--- src/rtl/izh_neuron_array.sv ---
// rtl/izh_neuron_array.sv - N Izhikevich neurons time-multiplexed onto one fixed-point update datapath
// Define IZH_SPIKE_COUNT_EN to add per-neuron saturating spike counters and the spike_cnt probe.
module izh_neuron_array #(
   parameter int N           = 4,
   parameter int V_WIDTH     = 20,
   parameter int FR_WIDTH    = 11,
   parameter int DT_SHIFT    = 2,
   parameter int COUNT_WIDTH = 8
) (
   input  logic                      clk,
   input  logic                      reset,
   input  logic                      start,
   input  logic [2*N-1:0]            mode,
   input  logic [N*V_WIDTH-1:0]      synin,
   input  logic [$clog2(N)-1:0]      probe_sel,
   output logic                      busy,
   output logic                      done,
   output logic [N-1:0]              spikes,
   output logic signed [V_WIDTH-1:0] vout,
   output logic signed [V_WIDTH-1:0] uout
`ifdef IZH_SPIKE_COUNT_EN
   ,
   output logic [COUNT_WIDTH-1:0]    spike_cnt
`endif
);

   localparam int IW   = $clog2(N);
   localparam int W    = 2*V_WIDTH + 4;
   localparam int ONE  = 1 << FR_WIDTH;
   localparam int K_I  = $rtoi(0.04 * ONE + 0.5);
   localparam int AS_I = $rtoi(0.02 * ONE + 0.5);
   localparam int AF_I = $rtoi(0.1 * ONE + 0.5);
   localparam int B_I  = $rtoi(0.2 * ONE + 0.5);

   localparam logic signed [W-1:0] KC   = W'(K_I);
   localparam logic signed [W-1:0] AS   = W'(AS_I);
   localparam logic signed [W-1:0] AF   = W'(AF_I);
   localparam logic signed [W-1:0] BC   = W'(B_I);
   localparam logic signed [W-1:0] FIVE = W'(5);
   localparam logic signed [W-1:0] OFS  = W'(140 * ONE);
   localparam logic signed [W-1:0] THR  = W'(30 * ONE);
   localparam logic signed [W-1:0] D_RS = W'(8 * ONE);
   localparam logic signed [W-1:0] D_IB = W'(4 * ONE);
   localparam logic signed [W-1:0] D_LO = W'(2 * ONE);
   localparam logic signed [V_WIDTH-1:0] C_RS  = V_WIDTH'(-65 * ONE);
   localparam logic signed [V_WIDTH-1:0] C_IB  = V_WIDTH'(-55 * ONE);
   localparam logic signed [V_WIDTH-1:0] C_CH  = V_WIDTH'(-50 * ONE);
   localparam logic signed [V_WIDTH-1:0] V_RST = V_WIDTH'(-65 * ONE);
   localparam logic signed [V_WIDTH-1:0] U_RST = V_WIDTH'((B_I * (-65 * ONE)) >>> FR_WIDTH);

   typedef enum logic {IDLE, RUN} state_t;

   state_t                    state;
   logic [IW-1:0]             idx;
   logic [N-1:0]              shadow;
   logic signed [V_WIDTH-1:0] v [N];
   logic signed [V_WIDTH-1:0] u [N];

   logic [1:0]                m;
   logic signed [W-1:0]       vx, ux, ix, a, d, vv, dv, vn, bv, du, un;
   logic signed [V_WIDTH-1:0] c, v_next, u_next;
   logic                      spike;
   logic [N-1:0]              shadow_next;

   // Datapath always evaluates neuron idx; results are only committed in RUN.
   always_comb begin
      m  = mode[2*idx +: 2];
      vx = W'(v[idx]);
      ux = W'(u[idx]);
      ix = W'($signed(synin[idx*V_WIDTH +: V_WIDTH]));
      case (m)
         2'b00:   begin c = C_RS; d = D_RS; end
         2'b01:   begin c = C_IB; d = D_IB; end
         2'b10:   begin c = C_CH; d = D_LO; end
         default: begin c = C_RS; d = D_LO; end
      endcase
      a  = (m == 2'b11) ? AF : AS;
      vv = (vx * vx) >>> FR_WIDTH;
      dv = ((vv * KC) >>> FR_WIDTH) + FIVE * vx + OFS - ux + ix;
      vn = vx + (dv >>> DT_SHIFT);
      bv = (BC * vx) >>> FR_WIDTH;
      du = (a * (bv - ux)) >>> FR_WIDTH;
      un = ux + (du >>> DT_SHIFT);
      spike  = (vn >= THR);
      v_next = spike ? c : V_WIDTH'(vn);
      u_next = V_WIDTH'(spike ? un + d : un);
      shadow_next      = shadow;
      shadow_next[idx] = shadow[idx] | spike;
   end

   always_ff @(posedge clk) begin
      if (reset) begin
         state  <= IDLE;
         idx    <= '0;
         busy   <= 1'b0;
         done   <= 1'b0;
         spikes <= '0;
         shadow <= '0;
         vout   <= V_RST;
         uout   <= U_RST;
         for (int i = 0; i < N; i++) begin
            v[i] <= V_RST;
            u[i] <= U_RST;
         end
      end else begin
         done <= 1'b0;
         vout <= v[probe_sel];
         uout <= u[probe_sel];
         case (state)
            IDLE: begin
               if (start) begin
                  state  <= RUN;
                  idx    <= '0;
                  busy   <= 1'b1;
                  shadow <= '0;
               end
            end
            RUN: begin
               v[idx] <= v_next;
               u[idx] <= u_next;
               shadow <= shadow_next;
               if (idx == IW'(N-1)) begin
                  state  <= IDLE;
                  busy   <= 1'b0;
                  done   <= 1'b1;
                  spikes <= shadow_next;
               end else begin
                  idx <= idx + 1'b1;
               end
            end
            default: state <= IDLE;
         endcase
      end
   end

`ifdef IZH_SPIKE_COUNT_EN
   logic [COUNT_WIDTH-1:0] cnt [N];

   always_ff @(posedge clk) begin
      if (reset) begin
         spike_cnt <= '0;
         for (int i = 0; i < N; i++) cnt[i] <= '0;
      end else begin
         spike_cnt <= cnt[probe_sel];
         if (state == RUN && spike && cnt[idx] != '1)
            cnt[idx] <= cnt[idx] + 1'b1;
      end
   end
`endif

endmodule

--- config.mk ---
export PLATFORM = asap7
export DESIGN_NAME = izh_neuron_array
export DESIGN_NICKNAME = d
export VERILOG_FILES = /design/src/rtl/izh_neuron_array.sv
export SDC_FILE = /design/constraint.sdc
export NUM_CORES = 2
export LEC_CHECK = 0
export BUFFER_PORTS_ARGS = -buffer_cell BUFx2_ASAP7_75t_R
export CORE_ASPECT_RATIO = 0.5
export CORE_MARGIN = 1
export CORE_UTILIZATION = 30
export CORNER = BC
export DETAILED_ROUTE_END_ITERATION = 12
export SLEW_MARGIN = 15
export SYNTH_ARGS = -nofsm -noshare
export SYNTH_HDL_FRONTEND = slang
export SYNTH_SLANG_ARGS = --single-unit
--- constraint.sdc ---
# times in ps, capacitances in fF
create_clock -name clk -period 2590 [get_ports clk]
set_input_delay 0 -clock clk [delete_from_list [all_inputs] [get_ports clk]]
set_output_delay 0 -clock clk [all_outputs]
set_load 1 [all_outputs]
Yosys cells after proc, flatten, opt, wreduce, memory -nomap -nowiden
Memory sizes are Yosys's and may differ from the RTL's. A register that Yosys moved wholly into a read port is not among the register bits.
Cells that the tools add are included.
- flip-flop bits (word level): 13
- bits in writable memories: 160
- input port bits: 93
- output and inout bits: 46
- word-level logic and storage cells: 82
- memories: 2
- $add $sub $neg: 9
- multiply operators: 6
- order comparisons: 3
- equality and inequality tests: 7
- shift-type cells: 2
- multiplexer cells: 37
- bitwise logic cells: 2
- reduce and logical (&&, ||, !) cells: 8
- memory list (name ; words ; bits a word ; read ports ; clocked after Yosys merged registers in ; wr ports ; line ; RTL):
    u ; 4 ; 20 ; 2 ; 2 ; 4 ; 57 ; logic signed [V_WIDTH-1:0] u [N];
    v ; 4 ; 20 ; 2 ; 2 ; 4 ; 56 ; logic signed [V_WIDTH-1:0] v [N];
- operator list (cell ; number):
    $mux 20 ; 4
    $shiftx 80x8->20 ; 1
    $mul 20x20->40 ; 1
    $reduce_or 20->1 ; 2
    $mul 29x7->36 const B ; 1
    $pmux 18 s2 ; 1
    $add 29x20->30 ; 1
    $mul 9x21->30 ; 1
    $pmux 15 s2 ; 1
    $add 20x28->29 ; 1
    $ge 29x17->1 const B ; 1
    $mul 9x20->29 const A ; 1
    $sub 28x20->29 ; 1
    $add 27x20->28 const B ; 1
    $add 26x24->27 ; 1
    $mul 4x20->24 const A ; 1
    $sub 19x20->21 ; 1
    $add 20x16->20 ; 1
    $add 20x17->20 ; 1
    $mux 2 ; 8
    $mux 1 ; 14
    $mux 8 ; 1
    $pmux 4 s2 ; 1
    $shiftx 8x4->2 ; 1
    other kinds (20) ; 26

Longest topological paths before layout
- word-level depth: 11
- mapped depth: 83
- depth with buffers taken out: 73

Worst setup path after synthesis
No wires, ideal clock.
- kind: flip-flop to flip-flop
- start point: register with a tool-made name
- end point: memory v[3][10]
- library setup time: 15.0 ps
- arrival: 1902.7 ps
- data required time: 2575.0 ps
- setup slack: 672.3 ps
- stages on the path, launching flop included: 82
- buffers on the path: 11
- clock period less this slack: 1917.7 ps
- cells stage by stage: DFFHQNx1 BUFx6f BUFx12f BUFx3 BUFx3 BUFx2 BUFx2 BUFx2 BUFx2 NOR2x1 AO21x1 AO21x1 BUFx2 BUFx2 NAND2x1 XOR2x2 XOR2x2 INVx1 [46 not listed] MAJx2 MAJx2 XNOR2x2 XNOR2x2 OR3x1 AO22x1 NAND3x1 AO21x1 OA31x2 XNOR2x1 OR5x1 AOI21x1 AND5x1 OA21x2 OA31x2 BUFx4f AND3x1 AO21x2
- RTL lines (what ; line):
    end, declared ; 56

==> metrics.md <==
| Metric | Value |
|---|---|
| GP Congestion | `0.587` |
| Overall routing resource usage | `0.0801` |
| Most common cell on crit path | `FAx1` |
| Die width | `around 66 um` |
| CTS buffer count | `13` |
| Setup CP Type | `reg2reg` |
| Worst EP arrival | `2149 ps` |
| Hold crit path type | `in2reg` |
| Clock-pin slew on the worst setup and hold paths | `18 ps` |
| First-pass GRT wire length | `~23000 um` |
| Status | `finished, final reports clean` |
| Vias/cell | `7.95` |
| Final setup TNS | `0 ps` |
| Unique masters post-synth | `49` |
| Measured slew at the worst slew-check pin | `235 ps` |
| CP peak stage delay | `94 ps` |
| Largest net degree at the start of global routing | `129` |
| WL final | `15200 um` |
| Initial core utilization | `0.303` |
| Max Fclk | `~0.48 GHz` |
| Port Buffer Count | `138` |
| Vias in the first global route | `39800` |
| R2r setup slk | `486 ps` |
| # diodes | `0` |
| Synth warn | `1` |
| Unrepaired setup endpoints after global routing | `false` |
| Final ANT Viol Nets | `0` |
| Nature of the critical path endpoint | `flip-flop` |
| Critical Path Start Type | `flip-flop` |
| Ys async rst share | `0` |
| CTS Buffer Depth | `3` |
| Main synth FF type | `DFFHQNx1` |
| Post-synthesis average cell area | `0.116 um^2` |
| Max-slew violation count | `0` |
| Nets | `5741` |
| CP max stage cell | `FAx1` |
| FP Rows | `117` |
| Fin. Hold Viols | `0` |
| Post-CTS resize count | `0` |
| Clock sinks | `around 220` |
| Buf/Inv on CP | `11` |
| Critical path data required time | `2636 ps` |
| Grt total ovfl | `0` |
| CTS root buffer | `BUFx16f` |
| DPL Wire Length | `12000 um` |
| Number of detailed-route iterations in the first pass | `4` |
| Area grow syn2layout | `1.99%` |
| Post-synthesis cell count | `about 5300` |
| CORE AREA | `approximately 2000 um^2` |
| CP Max Fanout | `46` |
| Later-pin clock latency in the skew report | `59 ps` |
| CTS tree | `built` |
| Share of cells above drive strength 1 | `0.411` |
| DR vias | `44200` |
| MaxCap Viol Count | `0` |
| CTS HTree Levels | `1` |
| Worst rel slew slack | `0.267` |
| Min Clock Period, post-route | `2104 ps` |
| Register area share after synthesis | `0.103` |
| Fillers | `~9500` |
| #FFs+latches synth | `215` |
| Die H | `33.9 um` |
| Synth Cell Area | `~610 um^2` |
| Crit path max-delay family | `adder cells` |
| Die Area | `2220 um^2` |
| Final Cycle Share | `0.812` |
| Synth Net Count | `5802` |
| Layout Skew | `8.39 ps` |
| IO Pins | `139` |
| Post-CTS setup buffers | `0` |
| Post-CTS Hold Buffers | `6` |
| DRT iter0 DRCs | `1091` |
| DRC | `0` |
| Average wire per standard cell | `2.73 um` |
| # setup viols final | `0` |
==> cells in the mapped netlist, drive strengths merged (24+ instances only) <==
cell type	n	area, um^2
INV	979	42.9
XNOR2	521	83.6
FA	452	92.3
NAND2	387	33.9
AND2	376	32.9
MAJ	269	35.3
BUF	261	19.6
AO21	236	20.8
OA211	223	26.0
DFFHQN	215	62.7
XOR2	206	33.0
NOR2	162	14.2
OA21	152	15.5
OR3	151	13.2
AND3	128	11.2
OR2	88	7.70
AO32	56	6.53
AOI22	51	7.44
AOI21	50	5.83
OAI21	47	5.48
AO211	31	7.23
OR4	24	2.45
==> worst reg2reg max path: cells and delay by family (launching register included) <==
kind	cells	stage delay [ps]
AOI/OAI and AO/OA	19	458
adders and majority gates	16	618
DFF	1	81
and+or+nand+nor	12	364
xor gates and xnor gates	8	242
buffers and inverters	11	329
==> per-stage QoR <==
step                      hold WS (ps)  setup WS [ps]  instance area [um^2]  utilization  instances
final                             4.58            486                   621        0.309       5556
after global routing              2.20            421                   621        0.309       5556
after CTS                        0.285            523                   621        0.309       5554
after detailed placement          17.5            526                   613        0.305       5526
after global placement            17.5            545                   613        0.305       5526
after floorplan                   3.32            672                   609            -       5257
==> area by class of cell <==
class,count,area [um^2],area share
timing repair buffer,185,14.5,0.0233
tap,353,10.3,0.0166
multi-input combinational,3802,484,0.779
inverter,979,42.9,0.0691
clock inverter,4,0.467,0.000751
clock buffer,18,6.39,0.0103
sequential,215,62.7,0.101
==> routing by layer <==
metal	vias up	global-route usage	wire length [um]
M2	25700	0.196	6000
M5	0	0.0104	309
M7	-	0	0
M6	0	0	0
M4	212	0.0144	1350
M3	2396	0.167	7530
M1	15800	-	-
==> cell usage in the layout, fill, tap and decap left out, drive strengths merged, types with 51 or more instances in the layout <==
cell      n
NAND2   387
OA211   223
OA21    152
BUF     203
XNOR2   521
FA      452
XOR2    206
AND3    128
DFFHQN  215
OR3     151
MAJ     269
OR2      88
AO21    236
AOI22    51
AND2    376
NOR2    162
INV     983
AO32     56
==> worst paths after layout <==
check | to | startpoint | depth (start not counted)
min reg2reg | u[2][8] | u[2][8] | 1
min | uout[13] | probe_sel[0] | 3
max | v[3][8] | flip-flop | 66
max reg2reg | v[3][8] | flip-flop | 66
==> registers in the layout, indices dropped and copies added (netlist names), named ones only <==
name and count:
vout 20, spikes 4, u 80, busy 1
state 1, v 80, shadow 4, done 1
idx 2, uout 20
==> cell families after synthesis <==
family / count (synthesis) / share of synthesized area
AO/OA/AOI/OAI: 976 / 0.191
AND/OR/NAND/NOR: 1378 / 0.203
XOR/XNOR: 727 / 0.192
adder cells (fa/ha/maj): 721 / 0.209
flip-flops: 215 / 0.103
buffers and inverters: 1240 / 0.103
Power is not shown: default switching activity piles up to over one toggle a cycle in this logic, so the estimate is an artifact.
